## config.mk

```make
export PLATFORM = ihp-sg13g2
export DESIGN_NAME = result_encoder_flat
export DESIGN_NICKNAME = d
export VERILOG_FILES = /design/src/rtl/calc_pkg.sv /design/src/rtl/result_encoder_if.sv /design/src/rtl/hex2ascii.sv /design/src/rtl/result_encoder.sv /design/src/flat_wrapper.sv
export SDC_FILE = /design/constraint.sdc
export NUM_CORES = 1
export LEC_CHECK = 0
export BUFFER_PORTS_ARGS = -buffer_cell sg13g2_buf_2
export CAP_MARGIN = 15
export CORE_UTILIZATION = 60
export CTS_BUF_LIST = sg13g2_buf_16
export DETAILED_ROUTE_END_ITERATION = 16
export GPL_TIMING_DRIVEN = 0
export PLACE_DENSITY = 0.83
export RECOVER_POWER = 50
export SYNTH_ARGS = -nofsm -noshare
export SYNTH_HDL_FRONTEND = slang
export SYNTH_SLANG_ARGS = --single-unit
```

## constraint.sdc

```tcl
create_clock -name clk -period 2.55 [get_ports clk]
set_input_delay 0.255 -clock clk [delete_from_list [all_inputs] [get_ports clk]]
set_output_delay 0.255 -clock clk [all_outputs]
set_load 0.02 [all_outputs]
```

## src/rtl/calc_pkg.sv

```systemverilog
// rtl/calc_pkg.sv - shared calculator constants and encoder state encoding
package calc_pkg;

    localparam logic [7:0] CHR_MINUS = 8'h2D;
    localparam logic [7:0] CHR_CR    = 8'h0D;
    localparam logic [7:0] CHR_LF    = 8'h0A;
    localparam logic [7:0] CHR_E     = 8'h45;
    localparam logic [7:0] CHR_R     = 8'h52;
    localparam logic [7:0] CHR_0     = 8'h30;
    // 'A' minus 10, so a nibble of 10..15 lands on 'A'..'F'
    localparam logic [7:0] CHR_A_OFS = 8'h37;

    typedef enum logic [2:0] {
        IDLE,
        SIGN,
        DIGIT,
        ERR,
        CR,
        LF
    } enc_state_t;

endpackage

```

## src/rtl/result_encoder_if.sv

```systemverilog
// rtl/result_encoder_if.sv - byte stream from the result encoder to the UART transmitter
interface result_encoder_if;
   logic [7:0] tx_data;
   logic       tx_valid;
   logic       tx_ready;

   modport master (output tx_data, output tx_valid, input tx_ready);
   modport slave  (input tx_data, input tx_valid, output tx_ready);
endinterface

```

## src/rtl/hex2ascii.sv

```systemverilog
// rtl/hex2ascii.sv - one hex nibble to its uppercase ASCII character
module hex2ascii
   import calc_pkg::*;
(
   input  logic [3:0] nib,
   output logic [7:0] chr
);

   assign chr = (nib < 4'd10) ? (CHR_0 + {4'h0, nib}) : (CHR_A_OFS + {4'h0, nib});

endmodule

```

## src/rtl/result_encoder.sv

```systemverilog
// rtl/result_encoder.sv - prints a result as an ASCII hex line (or ERR) over a byte stream
module result_encoder
   import calc_pkg::*;
#(
   parameter int NIBBLES = 8
) (
   input  logic                   clk,
   input  logic                   n_rst,
   input  logic                   start,
   input  logic [4*NIBBLES-1:0]   result,
   input  logic                   signed_mode,
   input  logic                   err,
   output logic                   busy,
   output logic                   done,
   result_encoder_if.master       tx
);

   localparam int W  = 4 * NIBBLES;
   localparam int IW = (NIBBLES > 1) ? $clog2(NIBBLES) : 1;

   enc_state_t    state, state_n;
   logic [W-1:0]  mag, mag_n;
   logic [IW-1:0] idx, idx_n;
   logic [1:0]    cnt, cnt_n;
   logic [7:0]    tx_data_n;
   logic          tx_valid_n, busy_n, done_n;
   logic [W-1:0]  mag_sh;
   logic [7:0]    digit_chr;
   logic          xfer;

   assign xfer = tx.tx_valid && tx.tx_ready;

   function automatic logic [IW-1:0] msn_index(input logic [W-1:0] v);
      msn_index = '0;
      for (int i = 0; i < NIBBLES; i++) begin
         if (v[4*i +: 4] != 4'h0) msn_index = IW'(i);
      end
   endfunction

   always_comb begin
      state_n = state;
      mag_n   = mag;
      idx_n   = idx;
      cnt_n   = cnt;
      done_n  = 1'b0;
      case (state)
         IDLE: begin
            // the done cycle is still IDLE, but a start there is deliberately dropped
            if (start && !done) begin
               mag_n = (signed_mode && result[W-1]) ? (~result + W'(1)) : result;
               idx_n = msn_index(mag_n);
               cnt_n = 2'd0;
               if (err)                              state_n = ERR;
               else if (signed_mode && result[W-1])  state_n = SIGN;
               else                                  state_n = DIGIT;
            end
         end
         SIGN:  if (xfer) state_n = DIGIT;
         DIGIT: begin
            if (xfer) begin
               if (idx == '0) state_n = CR;
               else           idx_n   = idx - IW'(1);
            end
         end
         ERR: begin
            if (xfer) begin
               if (cnt == 2'd2) begin
                  state_n = CR;
                  cnt_n   = 2'd0;
               end else begin
                  cnt_n = cnt + 2'd1;
               end
            end
         end
         CR: if (xfer) state_n = LF;
         LF: begin
            if (xfer) begin
               state_n = IDLE;
               done_n  = 1'b1;
            end
         end
         default: state_n = IDLE;
      endcase
   end

   // the digit path looks at the next-cycle nibble so the byte is ready as the state is entered
   assign mag_sh = mag_n >> {idx_n, 2'b00};

   hex2ascii u_hex2ascii (
      .nib (mag_sh[3:0]),
      .chr (digit_chr)
   );

   always_comb begin
      tx_data_n  = 8'h00;
      tx_valid_n = 1'b1;
      busy_n     = 1'b1;
      case (state_n)
         IDLE: begin
            tx_valid_n = 1'b0;
            busy_n     = 1'b0;
         end
         SIGN:    tx_data_n = CHR_MINUS;
         DIGIT:   tx_data_n = digit_chr;
         ERR:     tx_data_n = (cnt_n == 2'd0) ? CHR_E : CHR_R;
         CR:      tx_data_n = CHR_CR;
         LF:      tx_data_n = CHR_LF;
         default: tx_data_n = 8'h00;
      endcase
   end

   always_ff @(posedge clk or negedge n_rst) begin
      if (!n_rst) begin
         state       <= IDLE;
         mag         <= '0;
         idx         <= '0;
         cnt         <= 2'd0;
         tx.tx_data  <= 8'h00;
         tx.tx_valid <= 1'b0;
         busy        <= 1'b0;
         done        <= 1'b0;
      end else begin
         state       <= state_n;
         mag         <= mag_n;
         idx         <= idx_n;
         cnt         <= cnt_n;
         tx.tx_data  <= tx_data_n;
         tx.tx_valid <= tx_valid_n;
         busy        <= busy_n;
         done        <= done_n;
      end
   end

endmodule

```

## src/flat_wrapper.sv

```systemverilog
// flat-port wrapper written by rule: the top's interface ports become plain ports
module result_encoder_flat import calc_pkg::*;
#(
   parameter int NIBBLES = 8
)
  (clk, n_rst, start, result, signed_mode, err, busy, done, tx_tx_data, tx_tx_valid, tx_tx_ready);
  result_encoder_if tx_i ();
  input  logic clk;
  input  logic n_rst;
  input  logic start;
  input  logic [4*NIBBLES-1:0] result;
  input  logic signed_mode;
  input  logic err;
  output logic busy;
  output logic done;
  output wire logic [$bits(tx_i.tx_data)-1:0] tx_tx_data;
  output wire logic [$bits(tx_i.tx_valid)-1:0] tx_tx_valid;
  input wire logic [$bits(tx_i.tx_ready)-1:0] tx_tx_ready;
  assign tx_tx_data = tx_i.tx_data;
  assign tx_tx_valid = tx_i.tx_valid;
  assign tx_i.tx_ready = tx_tx_ready;
  result_encoder #(.NIBBLES(NIBBLES)) u_core (.clk(clk), .n_rst(n_rst), .start(start), .result(result), .signed_mode(signed_mode), .err(err), .busy(busy), .done(done), .tx(tx_i));
endmodule
```

==> results of run 1 <==
==> through the flow <==
stage | hold slack (ps) | util [%] | total power [µW] | instance area (µm²)
3_5_place_dp | 276.1 | 67.75 | 3258 | 7268
2_1_floorplan | 260.1 | - | 2795 | 6686
6_report | 286.0 | 73.25 | 4127 | 7858
5_1_grt | 300.3 | 73.25 | 4331 | 7858
3_3_place_gp | 270.7 | 65.79 | 3142 | 7058
4_1_cts | 282.8 | 72.13 | 4043 | 7738
==> registers in the layout, indices dropped and copies added (netlist names) <==
register            count
u_core.mag             32
u_core.state            3
u_core.tx.tx_data       7
u_core.cnt              2
u_core.idx              3
u_core.done             1
u_core.tx.tx_valid      1
==> cells by family after synthesis <==
family	synth area share, %
buffers and inverters	8.223
other	0.1086
multiplexers	4.451
flip-flops	35.90
AND/OR/NAND/NOR	27.27
AO/OA/AOI/OAI	17.96
XOR/XNOR	6.079
==> final timing paths <==
check | startpoint | end | cells past startpoint
worst min register to register | u_core.mag[26]$_DFF_PN0_ | u_core.mag[26]$_DFF_PN0_ | 2
worst max-delay path | result[1] | u_core.tx.tx_data[1]$_DFF_PN0_ | 16
max in group asynchronous | n_rst | u_core.mag[11]$_DFF_PN0_ | 3
worst max register to register | u_core.state[1]$_DFF_PN0_ | u_core.tx.tx_data[1]$_DFF_PN0_ | 16
min in group asynchronous | n_rst | u_core.mag[7]$_DFF_PN0_ | 2
worst min-delay path | u_core.mag[26]$_DFF_PN0_ | u_core.mag[26]$_DFF_PN0_ | 2
==> Yosys cell counts (2+ instances only) <==
master,n
sg13g2_buf_8,6
sg13g2_nand2b_1,11
sg13g2_inv_1,14
sg13g2_nor2b_1,4
sg13g2_o21ai_1,51
sg13g2_mux2_2,2
sg13g2_mux4_1,2
sg13g2_nor2_1,41
sg13g2_xor2_1,9
sg13g2_and3_1,3
sg13g2_and2_1,16
sg13g2_xnor2_1,19
sg13g2_a221oi_1,12
sg13g2_nor3_1,18
sg13g2_nor2_2,2
sg13g2_a22oi_1,12
sg13g2_nor4_1,9
sg13g2_buf_2,3
sg13g2_buf_4,9
sg13g2_and4_1,4
sg13g2_mux2_1,10
sg13g2_nand4_1,10
sg13g2_a21oi_1,35
sg13g2_dfrbpq_1,49
sg13g2_nand2_1,43
sg13g2_a21o_1,8
sg13g2_inv_2,4
sg13g2_nand3_1,18
sg13g2_nand3b_1,3
sg13g2_buf_1,20
sg13g2_nor4_2,4
sg13g2_or2_1,6
==> power by group through the flow <==
stage               Sequential, µW  Clock [µW]  Combinational (µW)
global route                  1660         789                1880
CTS                           1620         760                1660
floorplan                     1630           0                1160
global placement              1610           0                1530
finish                        1640         755                1730
detailed placement            1630           0                1630
==> critical path, cell delays in order <==
cell and delay [ps]:
sg13g2_buf_2 90, sg13g2_nor4_2 200, sg13g2_buf_2 160, sg13g2_nand4_1 140, sg13g2_buf_8 130, sg13g2_buf_1 150, sg13g2_o21ai_1 180, sg13g2_nand2_1 90
sg13g2_a221oi_1 230, sg13g2_nor2_2 120, sg13g2_buf_8 110, sg13g2_a221oi_1 100, sg13g2_o21ai_1 140, sg13g2_a21oi_1 120, sg13g2_mux2_2 200, sg13g2_o21ai_1 90
==> area by class of cell <==
cell class	instances	area [µm²]	area share [%]
tie	1	7.258	0.09236
inverter	18	105.2	1.339
buffer	36	430.0	5.472
sequential	49	2400	30.55
timing repair buffer	84	709.4	9.028
clock inverter	7	38.10	0.4849
multi-input combinational	360	3759	47.84
clock buffer	9	408.2	5.195
==> layer usage <==
metal	wire, µm	track usage (%)	vias up
Metal1	-	-	1869
Metal2	7828	27.62	1812
Metal3	6801	16.94	256
Metal4	1465	0.7077	7
Metal5	60	0	-
==> what timing repair did <==
item / CTS / global route
pin swaps: 0 / 5
gates resized for setup: 4 / 11
endpoints found under the hold margin: 0 / 0
setup buffers: 1 / 13
hold buffers: 0 / 0
setup endpoints to repair: 6 / 7
==> flow_results.xml, run 1 <==
<?xml version="1.0" encoding="UTF-8"?>
<metrics>
  <group name="critical_path">
    <metric name="reg2reg_setup_slack" unit="ps">110</metric>
    <metric name="critical_path_peak_fanout" unit="">8</metric>
    <metric name="critical_path_required" unit="ps">2580</metric>
    <metric name="cp-end-kind" unit="">register</metric>
    <metric name="setup.worst_path.start_class" unit="">primary input</metric>
    <metric name="worstSetupPathType" unit="">primary input to register</metric>
    <metric name="critical_path_arrival" unit="ps">2510</metric>
  </group>
  <group name="finish">
    <metric name="n_antenna_cell" unit="">0</metric>
    <metric name="layout.cells.most_common" unit="">sg13g2_buf_1</metric>
    <metric name="final_nets" unit="">597</metric>
    <metric name="area.growth.synth_to_final" unit="%">17.53</metric>
    <metric name="layout-drive-gt1-share" unit="%">16.49</metric>
    <metric name="instances_no_fill" unit="">564</metric>
    <metric name="layout.cells.most_common_list" unit="">sg13g2_buf_1 (58), sg13g2_o21ai_1 (51), sg13g2_dfrbpq_1 (49)</metric>
    <metric name="fillCellCount" unit="">503</metric>
  </group>
  <group name="sta">
    <metric name="min_period_over_period" unit="%">97.10</metric>
    <metric name="slew_headroom" unit="%">85.55</metric>
    <metric name="rsz0062_at_grt" unit="">true</metric>
    <metric name="worst_setup_skew_after_layout" unit="ps">3.907</metric>
    <metric name="period_minus_slack" unit="ps">2476</metric>
    <metric name="slew_limit_fails" unit="">0</metric>
    <metric name="setup-tns-final" unit="ps">0</metric>
    <metric name="fanout_violations" unit="">0</metric>
    <metric name="postLayoutSetupSlackWorst" unit="ps">73.83</metric>
    <metric name="final_hold_viol_count" unit="">0</metric>
    <metric name="final-setup-viol-count" unit="">0</metric>
    <metric name="achievable-frequency" unit="MHz">403.8</metric>
    <metric name="pin_slew_with_the_least_headroom_to_its_limit" unit="ps">362.3</metric>
  </group>
  <group name="grt">
    <metric name="gr-total-overflow" unit="">0</metric>
    <metric name="first_global_vias" unit="">3684</metric>
    <metric name="grt_antenna_before_repair" unit="">0</metric>
    <metric name="groute.usage.overall" unit="%">10.98</metric>
    <metric name="grt_start_max_net_pins" unit="">9</metric>
    <metric name="global_route_wire_length_before_repair" unit="µm">24440</metric>
  </group>
  <group name="place">
    <metric name="place.gp.congestion" unit="">0.5057</metric>
    <metric name="dpl.hpwl" unit="µm">12820</metric>
    <metric name="dpl.cell_count" unit="">536</metric>
    <metric name="dpl_worst_slack" unit="ps">-183.3</metric>
    <metric name="io_buffers" unit="">41</metric>
  </group>
  <group name="floorplan">
    <metric name="die_span_in_x" unit="µm">140.6</metric>
    <metric name="core.rowCount" unit="">27</metric>
    <metric name="die_area" unit="µm²">19760</metric>
    <metric name="initial_utilization" unit="%">62.32</metric>
    <metric name="n_tap_cell" unit="">0</metric>
    <metric name="i_o_pin_count" unit="">49</metric>
    <metric name="die_h" unit="µm">140.6</metric>
    <metric name="floorplan.core_area" unit="µm²">10730</metric>
  </group>
  <group name="synthesis">
    <metric name="seq_total_area_yosys" unit="%">35.90</metric>
    <metric name="synth_area" unit="µm²">6686</metric>
    <metric name="ys_ff_latch" unit="">49</metric>
    <metric name="postSynthCellCount" unit="">466</metric>
    <metric name="synth.net_count" unit="">504</metric>
    <metric name="ys_types" unit="">41</metric>
    <metric name="synth.top_cells.by_area" unit="">sg13g2_dfrbpq_1 (36%), sg13g2_o21ai_1 (6.9%), sg13g2_a21oi_1 (4.7%)</metric>
    <metric name="synthFlopType" unit="">sg13g2_dfrbpq_1</metric>
    <metric name="synthesis.yosys.warnings" unit="">1</metric>
    <metric name="biggest_area_consumer_among_synthesized_cells" unit="">sg13g2_dfrbpq_1</metric>
    <metric name="syn-mean-instance-area" unit="µm²">14.35</metric>
    <metric name="synthDominantCellAreaShare" unit="%">35.90</metric>
  </group>
  <group name="pwr">
    <metric name="comb_power_share" unit="%">41.9</metric>
    <metric name="p_switching" unit="µW">1331</metric>
    <metric name="share_of_total_power_in_sequential_cells" unit="%">39.8</metric>
    <metric name="power.share.switching" unit="%">32.24</metric>
    <metric name="cellInternalPower" unit="µW">2797</metric>
    <metric name="power.share.clock" unit="%">18.3</metric>
    <metric name="cellPowerDensity" unit="nW/µm²">525.2</metric>
    <metric name="worst_ir_drop_vdd" unit="mV">4.501</metric>
    <metric name="static-leakage-power" unit="µW">0.2322</metric>
  </group>
  <group name="route">
    <metric name="drt_first_pass_iters" unit="">4</metric>
    <metric name="route.detailed.drc" unit="">0</metric>
    <metric name="num_vias" unit="">3944</metric>
    <metric name="post_drt_wl_per_cell" unit="µm">28.64</metric>
    <metric name="route.antenna.remaining_nets" unit="">0</metric>
    <metric name="detail_route.vias_per_cell" unit="">6.993</metric>
    <metric name="drt_initial_violations" unit="">319</metric>
    <metric name="drt-total-wl" unit="µm">16160</metric>
  </group>
  <group name="clocking">
    <metric name="clock_root_buffer" unit="">sg13g2_buf_16</metric>
    <metric name="clk_path_buf_depth" unit="">2</metric>
    <metric name="cts_num_sinks" unit="">49</metric>
    <metric name="cts_htree_levels" unit="">3</metric>
    <metric name="cts_inserted_buffers" unit="">9</metric>
    <metric name="worst_skew_pair.late_latency" unit="ps">160</metric>
    <metric name="tritoncts" unit="">built</metric>
    <metric name="cts.reportedPaths.clkPinSlew" unit="ps">20</metric>
  </group>
  <group name="run_status">
    <metric name="run_status" unit="">finished, final reports clean</metric>
  </group>
  <group name="flow_run">
    <metric name="cap_violations" unit="">0</metric>
  </group>
  <group name="worst_hold_path">
    <metric name="worstHoldPathType" unit="">register to register</metric>
  </group>
</metrics>
Power figures use the tool's default switching activity.
==> run 2, diff against run 1 <==
--- a/config.mk
+++ b/config.mk
@@ -7,11 +7,10 @@
 export LEC_CHECK = 0
 export BUFFER_PORTS_ARGS = -buffer_cell sg13g2_buf_2
 export CAP_MARGIN = 15
-export CORE_UTILIZATION = 60
+export CORE_UTILIZATION = 45
 export CTS_BUF_LIST = sg13g2_buf_16
 export DETAILED_ROUTE_END_ITERATION = 16
 export GPL_TIMING_DRIVEN = 0
-export PLACE_DENSITY = 0.83
 export RECOVER_POWER = 50
 export SYNTH_ARGS = -nofsm -noshare
 export SYNTH_HDL_FRONTEND = slang
==> run 2 against run 1 <==
Core utilization down 18 points. Die area is 25% higher. First-iteration DRC count decreased by 33%. Sequential share of layout area rose by 0.064 points. Total power down 1.2%. Fmax up 1.6%. Wire length is 2.3% lower. Critical path type unchanged. Sequential power barely moved.
==> flow_results.xml, run 2 (same netlist as run 1, synthesis figures left out) <==
<?xml version="1.0" encoding="UTF-8"?>
<metrics>
  <group name="run_status">
    <metric name="run_status" unit="">finished, final reports clean</metric>
  </group>
  <group name="floorplan">
    <metric name="floorplan.core_area" unit="µm²">14230</metric>
    <metric name="initial_utilization" unit="%">46.98</metric>
    <metric name="n_tap_cell" unit="">0</metric>
    <metric name="die_span_in_x" unit="µm">156.9</metric>
    <metric name="die_area" unit="µm²">24620</metric>
    <metric name="i_o_pin_count" unit="">49</metric>
    <metric name="die_h" unit="µm">156.9</metric>
    <metric name="core.rowCount" unit="">31</metric>
  </group>
  <group name="critical_path">
    <metric name="cp-end-kind" unit="">register</metric>
    <metric name="critical_path_peak_fanout" unit="">8</metric>
    <metric name="critical_path.reg2reg.startpoint" unit="">u_core.state[1]$_DFF_PN0_</metric>
    <metric name="most_common_cell_on_crit_path" unit="">sg13g2_buf_2</metric>
    <metric name="cpMaxStageDelayCell" unit="">sg13g2_a221oi_1</metric>
    <metric name="worst_r2r_endpoint" unit="">u_core.tx.tx_data[1]$_DFF_PN0_</metric>
    <metric name="worst_path_top_cell_family_by_delay" unit="">buffers and inverters</metric>
    <metric name="worstSetupPathType" unit="">primary input to register</metric>
    <metric name="setup.worst_path.start_class" unit="">primary input</metric>
    <metric name="delay_of_the_slowest_cell_on_the_worst_path" unit="ps">240</metric>
    <metric name="reg2regPathDepth" unit="">17</metric>
    <metric name="critical_path_required" unit="ps">2580</metric>
    <metric name="timing.critical_path.buf_inv" unit="">6</metric>
    <metric name="critical_path_arrival" unit="ps">2470</metric>
    <metric name="reg2reg_setup_slack" unit="ps">170</metric>
    <metric name="critical_path.cell_chain" unit="">buf_2 -&gt; nor4_2 -&gt; buf_2 -&gt; nand4_1 -&gt; buf_8 -&gt; buf_1 -&gt; o21ai_1 -&gt; nand2_1 -&gt; a221oi_1 -&gt; nor2_2 -&gt; buf_2 -&gt; mux4_1 -&gt; buf_2 -&gt; nand2b_1 -&gt; mux2_2 -&gt; o21ai_1</metric>
  </group>
  <group name="clocking">
    <metric name="clock_root_buffer" unit="">sg13g2_buf_16</metric>
    <metric name="cts_inserted_buffers" unit="">9</metric>
    <metric name="tritoncts" unit="">built</metric>
    <metric name="cts.reportedPaths.clkPinSlew" unit="ps">20</metric>
    <metric name="cts_htree_levels" unit="">3</metric>
    <metric name="worst_skew_pair.late_latency" unit="ps">160</metric>
    <metric name="cts_num_sinks" unit="">49</metric>
    <metric name="clk_path_buf_depth" unit="">2</metric>
  </group>
  <group name="finish">
    <metric name="postLayoutCellArea" unit="µm²">7842</metric>
    <metric name="layout_top_registers" unit="">u_core.mag: 32 flops, u_core.tx.tx_data: 7 flops</metric>
    <metric name="layout-drive-gt1-share" unit="%">16.49</metric>
    <metric name="regMostFlops" unit="">u_core.mag</metric>
    <metric name="area.growth.synth_to_final" unit="%">17.29</metric>
    <metric name="layout.cells.most_common_list" unit="">sg13g2_buf_1 (57), sg13g2_o21ai_1 (51), sg13g2_dfrbpq_1 (49)</metric>
    <metric name="layout.cells.most_common" unit="">sg13g2_buf_1</metric>
    <metric name="n_antenna_cell" unit="">0</metric>
    <metric name="final_nets" unit="">597</metric>
    <metric name="largest_reg_flops" unit="">32</metric>
  </group>
  <group name="route">
    <metric name="num_vias" unit="">3685</metric>
    <metric name="post_drt_wl_per_cell" unit="µm">27.98</metric>
    <metric name="route.antenna.remaining_nets" unit="">0</metric>
    <metric name="route.detailed.drc" unit="">0</metric>
    <metric name="drt_initial_violations" unit="">213</metric>
    <metric name="drt-total-wl" unit="µm">15780</metric>
    <metric name="drt_first_pass_iters" unit="">4</metric>
    <metric name="detail_route.vias_per_cell" unit="">6.534</metric>
  </group>
  <group name="pwr">
    <metric name="worst_ir_drop_vdd" unit="mV">11.06</metric>
    <metric name="cellInternalPower" unit="µW">2798</metric>
    <metric name="share_of_total_power_in_sequential_cells" unit="%">39.6</metric>
    <metric name="cellPowerDensity" unit="nW/µm²">520.1</metric>
    <metric name="power.share.switching" unit="%">31.39</metric>
    <metric name="report.power.total" unit="µW">4078</metric>
    <metric name="comb_power_share" unit="%">41.8</metric>
    <metric name="static-leakage-power" unit="µW">0.4394</metric>
    <metric name="power.share.clock" unit="%">18.6</metric>
    <metric name="p_switching" unit="µW">1280</metric>
  </group>
  <group name="place">
    <metric name="io_buffers" unit="">41</metric>
    <metric name="place.gp.congestion" unit="">0.5032</metric>
    <metric name="dpl_cell_area" unit="µm²">7261</metric>
    <metric name="dpl.hpwl" unit="µm">12890</metric>
  </group>
  <group name="sta">
    <metric name="slew_limit_fails" unit="">0</metric>
    <metric name="worst_setup_skew_after_layout" unit="ps">1.941</metric>
    <metric name="period_minus_slack" unit="ps">2437</metric>
    <metric name="slew_headroom" unit="%">84.74</metric>
    <metric name="final_hold_viol_count" unit="">0</metric>
    <metric name="final-setup-viol-count" unit="">0</metric>
    <metric name="pin_slew_with_the_least_headroom_to_its_limit" unit="ps">382.5</metric>
    <metric name="rsz0062_at_grt" unit="">true</metric>
    <metric name="whs" unit="ps">291.6</metric>
    <metric name="achievable-frequency" unit="MHz">410.4</metric>
    <metric name="fanout_violations" unit="">0</metric>
    <metric name="min_period_over_period" unit="%">95.56</metric>
  </group>
  <group name="grt">
    <metric name="global_route_wire_length_before_repair" unit="µm">24220</metric>
    <metric name="grt_antenna_before_repair" unit="">0</metric>
    <metric name="first_global_vias" unit="">3739</metric>
    <metric name="gr-total-overflow" unit="">0</metric>
    <metric name="groute.usage.overall" unit="%">8.784</metric>
    <metric name="grt_start_max_net_pins" unit="">9</metric>
  </group>
  <group name="flow_run">
    <metric name="cap_violations" unit="">0</metric>
  </group>
  <group name="worst_hold_path">
    <metric name="min_path_cells" unit="">2</metric>
    <metric name="worstHoldPathType" unit="">register to register</metric>
    <metric name="min_delay_worst_endpoint" unit="">u_core.mag[26]$_DFF_PN0_</metric>
    <metric name="hp-start" unit="">u_core.mag[26]$_DFF_PN0_</metric>
  </group>
</metrics>
[run 2: cell count changes in the layout (fill, tap and decap cells not counted)]
cell            delta
sg13g2_buf_8       -1
sg13g2_buf_2       +2
sg13g2_nand2_2     -1
sg13g2_nand2_1     +1
sg13g2_buf_1       -1
[run 2: worst max path at each step]
stage / from / endpoint / slack [ps] / depth (start not counted)
after global placement: result[1] / u_core.tx.tx_data[0]$_DFF_PN0_ / -20 / 13
after global routing: u_core.state[1]$_DFF_PN0_ / u_core.tx.tx_data[1]$_DFF_PN0_ / -8 / 17
after detailed placement: u_core.state[1]$_DFF_PN0_ / u_core.tx.tx_data[0]$_DFF_PN0_ / -170 / 16
final: result[1] / u_core.tx.tx_data[1]$_DFF_PN0_ / 110 / 16
after CTS: u_core.state[1]$_DFF_PN0_ / u_core.tx.tx_data[0]$_DFF_PN0_ / 30 / 16
after floorplan: result[0] / u_core.tx.tx_data[1]$_DFF_PN0_ / 360 / 14
[run 2: metal layers]
layer   routed length, µm  GRT usage (%)
Metal4                662         0.2226
Metal2               7673          20.70
Metal5                  0              0
Metal3               7442          14.83
[run 2: layout make-up]
cell class | instances | area, µm²
Tie cell | 1 | 7.258
Clock inverter | 7 | 38.10
Fill cell | 838 | 6389
Clock buffer | 9 | 408.2
Buffer | 38 | 444.5
Timing Repair Buffer | 82 | 682.2
Inverter | 18 | 105.2
Sequential cell | 49 | 2400
Multi-Input combinational cell | 360 | 3756
[run 2: worst register-to-register path, delay by kind of cell, from the launching register on]
family / cells / stage delay (ps)
AOI/OAI and AO/OA: 2 / 240
buffers and inverters: 10 / 1170
DFF: 1 / 160
muxes: 2 / 350
and+or+nand+nor: 3 / 320
[run 2: timing repair]
action / 4_1_cts / 5_1_grt
hold buffers: 0 / 0
setup endpoints to repair: 7 / 7
pin swaps: 0 / 6
gates resized for setup: 4 / 12
setup buffers: 1 / 12
[run 2: power groups by stage]
stage                     sequential (µW)  clock, µW  combinational, µW
after global routing                 1640        797               1890
after global placement               1620          0               1560
after detailed placement             1620          0               1620
after CTS                            1610        767               1650
after floorplan                      1630          0               1160
final                                1610        759               1710
[run 2: metrics by stage]
step	setup WS, ps	cells	TNS (ps)	utilization [%]
after floorplan	359.5	466	0	-
after CTS	32.75	552	0	54.33
final	113.3	564	0	55.11
after detailed placement	-168.6	535	-691.4	51.03
after global routing	-8.039	564	-10.07	55.11
after global placement	-16.85	507	-28.82	49.60
==> run 3, diff against run 2 <==
--- a/config.mk
+++ b/config.mk
@@ -14,4 +14,5 @@
 export RECOVER_POWER = 50
 export SYNTH_ARGS = -nofsm -noshare
 export SYNTH_HDL_FRONTEND = slang
+export SYNTH_HIERARCHICAL = 1
 export SYNTH_SLANG_ARGS = --single-unit
==> constraint.sdc (replaced) <==
create_clock -name clk -period 2.94 [get_ports clk]
set_input_delay 0.294 -clock clk [delete_from_list [all_inputs] [get_ports clk]]
set_output_delay 0.294 -clock clk [all_outputs]
set_load 0.02 [all_outputs]
==> run 3 against run 2 <==
Design area is 6.3% lower. Synthesized cell count decreased by 9.7%. Global-route usage fell by 0.77 points. Cell count down 10%. Total power fell by 13%. Non-clock buffer count fell by 20. Largest power group unchanged.
==> flow_results.xml, run 3 <==
<?xml version="1.0" encoding="UTF-8"?>
<metrics>
  <group name="sta">
    <metric name="achievable-frequency" unit="MHz">364.0</metric>
    <metric name="rsz0062_at_grt" unit="">false</metric>
    <metric name="pin_slew_with_the_least_headroom_to_its_limit" unit="ps">512.6</metric>
    <metric name="slew_limit_fails" unit="">0</metric>
    <metric name="min_period_over_period" unit="%">93.46</metric>
    <metric name="fanout_violations" unit="">0</metric>
    <metric name="slew_headroom" unit="%">79.56</metric>
    <metric name="final-setup-viol-count" unit="">0</metric>
    <metric name="worst_setup_skew_after_layout" unit="ps">2.113</metric>
    <metric name="period_minus_slack" unit="ps">2748</metric>
    <metric name="setup-tns-final" unit="ps">0</metric>
    <metric name="final_hold_viol_count" unit="">0</metric>
  </group>
  <group name="synthesis">
    <metric name="yosysMostFrequentCell" unit="">sg13g2_o21ai_1</metric>
    <metric name="synth.net_count" unit="">459</metric>
    <metric name="ys_types" unit="">37</metric>
    <metric name="top_cells_by_instance_count_after_synthesis" unit="">sg13g2_o21ai_1 (56), sg13g2_nand2_1 (52), sg13g2_dfrbpq_1 (50)</metric>
    <metric name="syn-mean-instance-area" unit="µm²">15.05</metric>
    <metric name="seq_total_area_yosys" unit="%">38.66</metric>
    <metric name="postSynthCellCount" unit="">421</metric>
    <metric name="synth_area" unit="µm²">6336</metric>
    <metric name="synth.top_cells.by_area" unit="">sg13g2_dfrbpq_1 (39%), sg13g2_o21ai_1 (8.0%), sg13g2_nand2_1 (6.0%)</metric>
    <metric name="synthFlopType" unit="">sg13g2_dfrbpq_1</metric>
    <metric name="synthDominantCellAreaShare" unit="%">38.66</metric>
    <metric name="biggest_area_consumer_among_synthesized_cells" unit="">sg13g2_dfrbpq_1</metric>
    <metric name="ys_ff_latch" unit="">50</metric>
    <metric name="synthesis.yosys.warnings" unit="">5</metric>
  </group>
  <group name="clocking">
    <metric name="cts.reportedPaths.clkPinSlew" unit="ps">20</metric>
    <metric name="clk_path_buf_depth" unit="">2</metric>
    <metric name="clock_root_buffer" unit="">sg13g2_buf_16</metric>
    <metric name="cts_htree_levels" unit="">3</metric>
    <metric name="ctsHoldBuffers" unit="">0</metric>
    <metric name="worst_skew_pair.late_latency" unit="ps">160</metric>
    <metric name="cts_num_sinks" unit="">50</metric>
    <metric name="cts_inserted_buffers" unit="">9</metric>
    <metric name="tritoncts" unit="">built</metric>
  </group>
  <group name="finish">
    <metric name="area.growth.synth_to_final" unit="%">16.01</metric>
    <metric name="n_antenna_cell" unit="">0</metric>
    <metric name="regMostFlops" unit="">u_core/mag</metric>
    <metric name="layout.cells.most_common_list" unit="">sg13g2_o21ai_1 (56), sg13g2_buf_1 (53), sg13g2_nand2_1 (52)</metric>
    <metric name="largest_reg_flops" unit="">32</metric>
    <metric name="layout-drive-gt1-share" unit="%">14.65</metric>
    <metric name="multi_input_area" unit="µm²">3398</metric>
    <metric name="seqCellArea" unit="µm²">2449</metric>
    <metric name="fillCellCount" unit="">818</metric>
    <metric name="layout_top_registers" unit="">u_core/mag: 32 flops, u_core/tx.tx_data: 8 flops</metric>
    <metric name="layout.cells.most_common" unit="">sg13g2_o21ai_1</metric>
    <metric name="final_nets" unit="">539</metric>
  </group>
  <group name="floorplan">
    <metric name="initial_utilization" unit="%">45.79</metric>
    <metric name="i_o_pin_count" unit="">49</metric>
    <metric name="die_span_in_x" unit="µm">153.7</metric>
    <metric name="core.rowCount" unit="">31</metric>
    <metric name="die_area" unit="µm²">23610</metric>
    <metric name="n_tap_cell" unit="">0</metric>
    <metric name="die_h" unit="µm">153.7</metric>
    <metric name="floorplan.core_area" unit="µm²">13840</metric>
  </group>
  <group name="critical_path">
    <metric name="cp-end-kind" unit="">register</metric>
    <metric name="critical_path_required" unit="ps">2990</metric>
    <metric name="setup.worst_path.start_class" unit="">primary input</metric>
    <metric name="reg2reg_setup_slack" unit="ps">360</metric>
    <metric name="critical_path_peak_fanout" unit="">8</metric>
    <metric name="critPathCapture" unit="">u_core/tx.tx_data[0]$_DFF_PN0_</metric>
    <metric name="worst_setup_path_startpoint" unit="">result[8]</metric>
    <metric name="worst_r2r_endpoint" unit="">u_core/tx.tx_data[0]$_DFF_PN0_</metric>
    <metric name="worstSetupPathType" unit="">primary input to register</metric>
    <metric name="critical_path_arrival" unit="ps">2790</metric>
    <metric name="critical_path.reg2reg.startpoint" unit="">u_core/state[1]$_DFF_PN0_</metric>
    <metric name="reg2regPathDepth" unit="">17</metric>
  </group>
  <group name="route">
    <metric name="post_drt_wl_per_cell" unit="µm">26.70</metric>
    <metric name="drt_initial_violations" unit="">190</metric>
    <metric name="detail_route.vias_per_cell" unit="">6.388</metric>
    <metric name="route.antenna.remaining_nets" unit="">0</metric>
    <metric name="drt-total-wl" unit="µm">13490</metric>
    <metric name="drt_first_pass_iters" unit="">4</metric>
    <metric name="route.detailed.drc" unit="">0</metric>
    <metric name="num_vias" unit="">3226</metric>
  </group>
  <group name="run_status">
    <metric name="run_status" unit="">finished, final reports clean</metric>
  </group>
  <group name="grt">
    <metric name="grt_start_max_net_pins" unit="">9</metric>
    <metric name="gr-total-overflow" unit="">0</metric>
    <metric name="groute.usage.overall" unit="%">8.011</metric>
    <metric name="grt_antenna_before_repair" unit="">0</metric>
    <metric name="first_global_vias" unit="">3263</metric>
    <metric name="global_route_wire_length_before_repair" unit="µm">21300</metric>
  </group>
  <group name="pwr">
    <metric name="cellPowerDensity" unit="nW/µm²">481.7</metric>
    <metric name="worst_ir_drop_vdd" unit="mV">9.254</metric>
    <metric name="report.power.total" unit="µW">3541</metric>
    <metric name="static-leakage-power" unit="µW">0.4443</metric>
  </group>
  <group name="worst_hold_path">
    <metric name="worstHoldPathType" unit="">register to register</metric>
    <metric name="min_path_cells" unit="">2</metric>
  </group>
  <group name="flow_run">
    <metric name="cap_violations" unit="">0</metric>
  </group>
  <group name="place">
    <metric name="place.gp.congestion" unit="">0.5179</metric>
    <metric name="io_buffers" unit="">42</metric>
    <metric name="dpl.hpwl" unit="µm">10920</metric>
  </group>
</metrics>
## run 3: cell types whose count changed in the layout (fill, tap and decap cells not counted), moves of 5 or more
cell	previous run	this run
sg13g2_nand3_1	18	7
sg13g2_o21ai_1	51	56
sg13g2_inv_1	21	26
sg13g2_nor3_1	18	9
sg13g2_a21oi_1	34	18
sg13g2_and2_1	16	11
sg13g2_a22oi_1	12	6
sg13g2_buf_2	47	34
sg13g2_nand2b_1	11	4
sg13g2_nand2_1	43	52
sg13g2_a221oi_1	12	2
## run 3: kinds of logic (layout without fill, tap and decap cells)
group	count (synthesis)	after routing	synth area share [%]
other	1	1	0.1146
flip-flops	50	50	38.66
buffers and inverters	51	135	7.875
XOR/XNOR	32	32	7.331
multiplexers	20	20	7.102
AND/OR/NAND/NOR	177	177	25.23
AO/OA/AOI/OAI	90	90	13.69
## run 3: layer usage
| layer | GRT usage, % | routed length (µm) | share of wire [%] | vias to the layer above |
|---|---|---|---|---|
| Metal2 | 21.13 | 6888 | 51 | 1472 |
| Metal3 | 11.89 | 5767 | 43 | 108 |
| Metal4 | 0.1750 | 830 | 6.2 | 0 |
| Metal1 | - | - | - | 1646 |
| Metal5 | 0 | 0 | 0 | - |
## run 3: worst min path at each step
stage | slack (ps) | end | startpoint
after floorplan | 270 | u_core/mag[3]$_DFF_PN0_ | u_core/mag[3]$_DFF_PN0_
after global routing | 320 | u_core/mag[2]$_DFF_PN0_ | u_core/mag[2]$_DFF_PN0_
final | 290 | u_core/mag[7]$_DFF_PN0_ | u_core/mag[7]$_DFF_PN0_
after detailed placement | 290 | u_core/mag[7]$_DFF_PN0_ | u_core/mag[7]$_DFF_PN0_
after CTS | 290 | u_core/mag[7]$_DFF_PN0_ | u_core/mag[7]$_DFF_PN0_
after global placement | 280 | u_core/mag[21]$_DFF_PN0_ | u_core/mag[21]$_DFF_PN0_
## run 3: final cells by class
class                           instances  share of cell area, %
Multi-Input combinational cell        319                  46.24
Tie cell                                1                0.09874
Clock buffer                            9                  5.554
Timing Repair Buffer                   69                  7.578
Clock inverter                          6                 0.4443
Buffer                                 31                  5.283
Sequential cell                        50                  33.33
Inverter                               20                  1.481
## run 3: per-stage QoR
stage | instances | hold slack [ps] | area (µm²) | util, % | worst slack [ps]
detailed placement | 484 | 287.1 | 6869 | 49.65 | -365.9
floorplan | 421 | 269.0 | 6336 | - | 482.1
finish | 505 | 292.8 | 7350 | 53.12 | 192.4
CTS | 499 | 294.7 | 7323 | 52.92 | 30.92
global route | 505 | 318.4 | 7350 | 53.12 | 64.16
global placement | 463 | 281.5 | 6717 | 48.54 | -45.08
## run 3: what timing repair did
item | 4_1_cts | 5_1_grt
gates resized for setup | 2 | 1
setup buffers | 0 | 6
endpoints found under the setup margin | 3 | 1
pin swaps | 0 | 3
gates cloned | 0 | 0
## run 3: critical path: stages
cell and delay, ps:
sg13g2_buf_2 80, sg13g2_or4_1 200, sg13g2_buf_1 110, sg13g2_nor3_2 200, sg13g2_a22oi_1 120, sg13g2_a22oi_1 180
sg13g2_a21o_1 170, sg13g2_and2_1 100, sg13g2_buf_4 110, sg13g2_buf_4 100, sg13g2_buf_2 160, sg13g2_mux2_1 230
sg13g2_mux4_1 230, sg13g2_o21ai_1 150, sg13g2_xnor2_1 120, sg13g2_a21oi_1 70, sg13g2_nor2_1 80, sg13g2_or2_1 80
## run 3: power by group
group          total [µW]  switching [µW]  internal (µW)
Sequential           1430            64.0           1360
Clock                 661             209            451
Combinational        1450             780            671
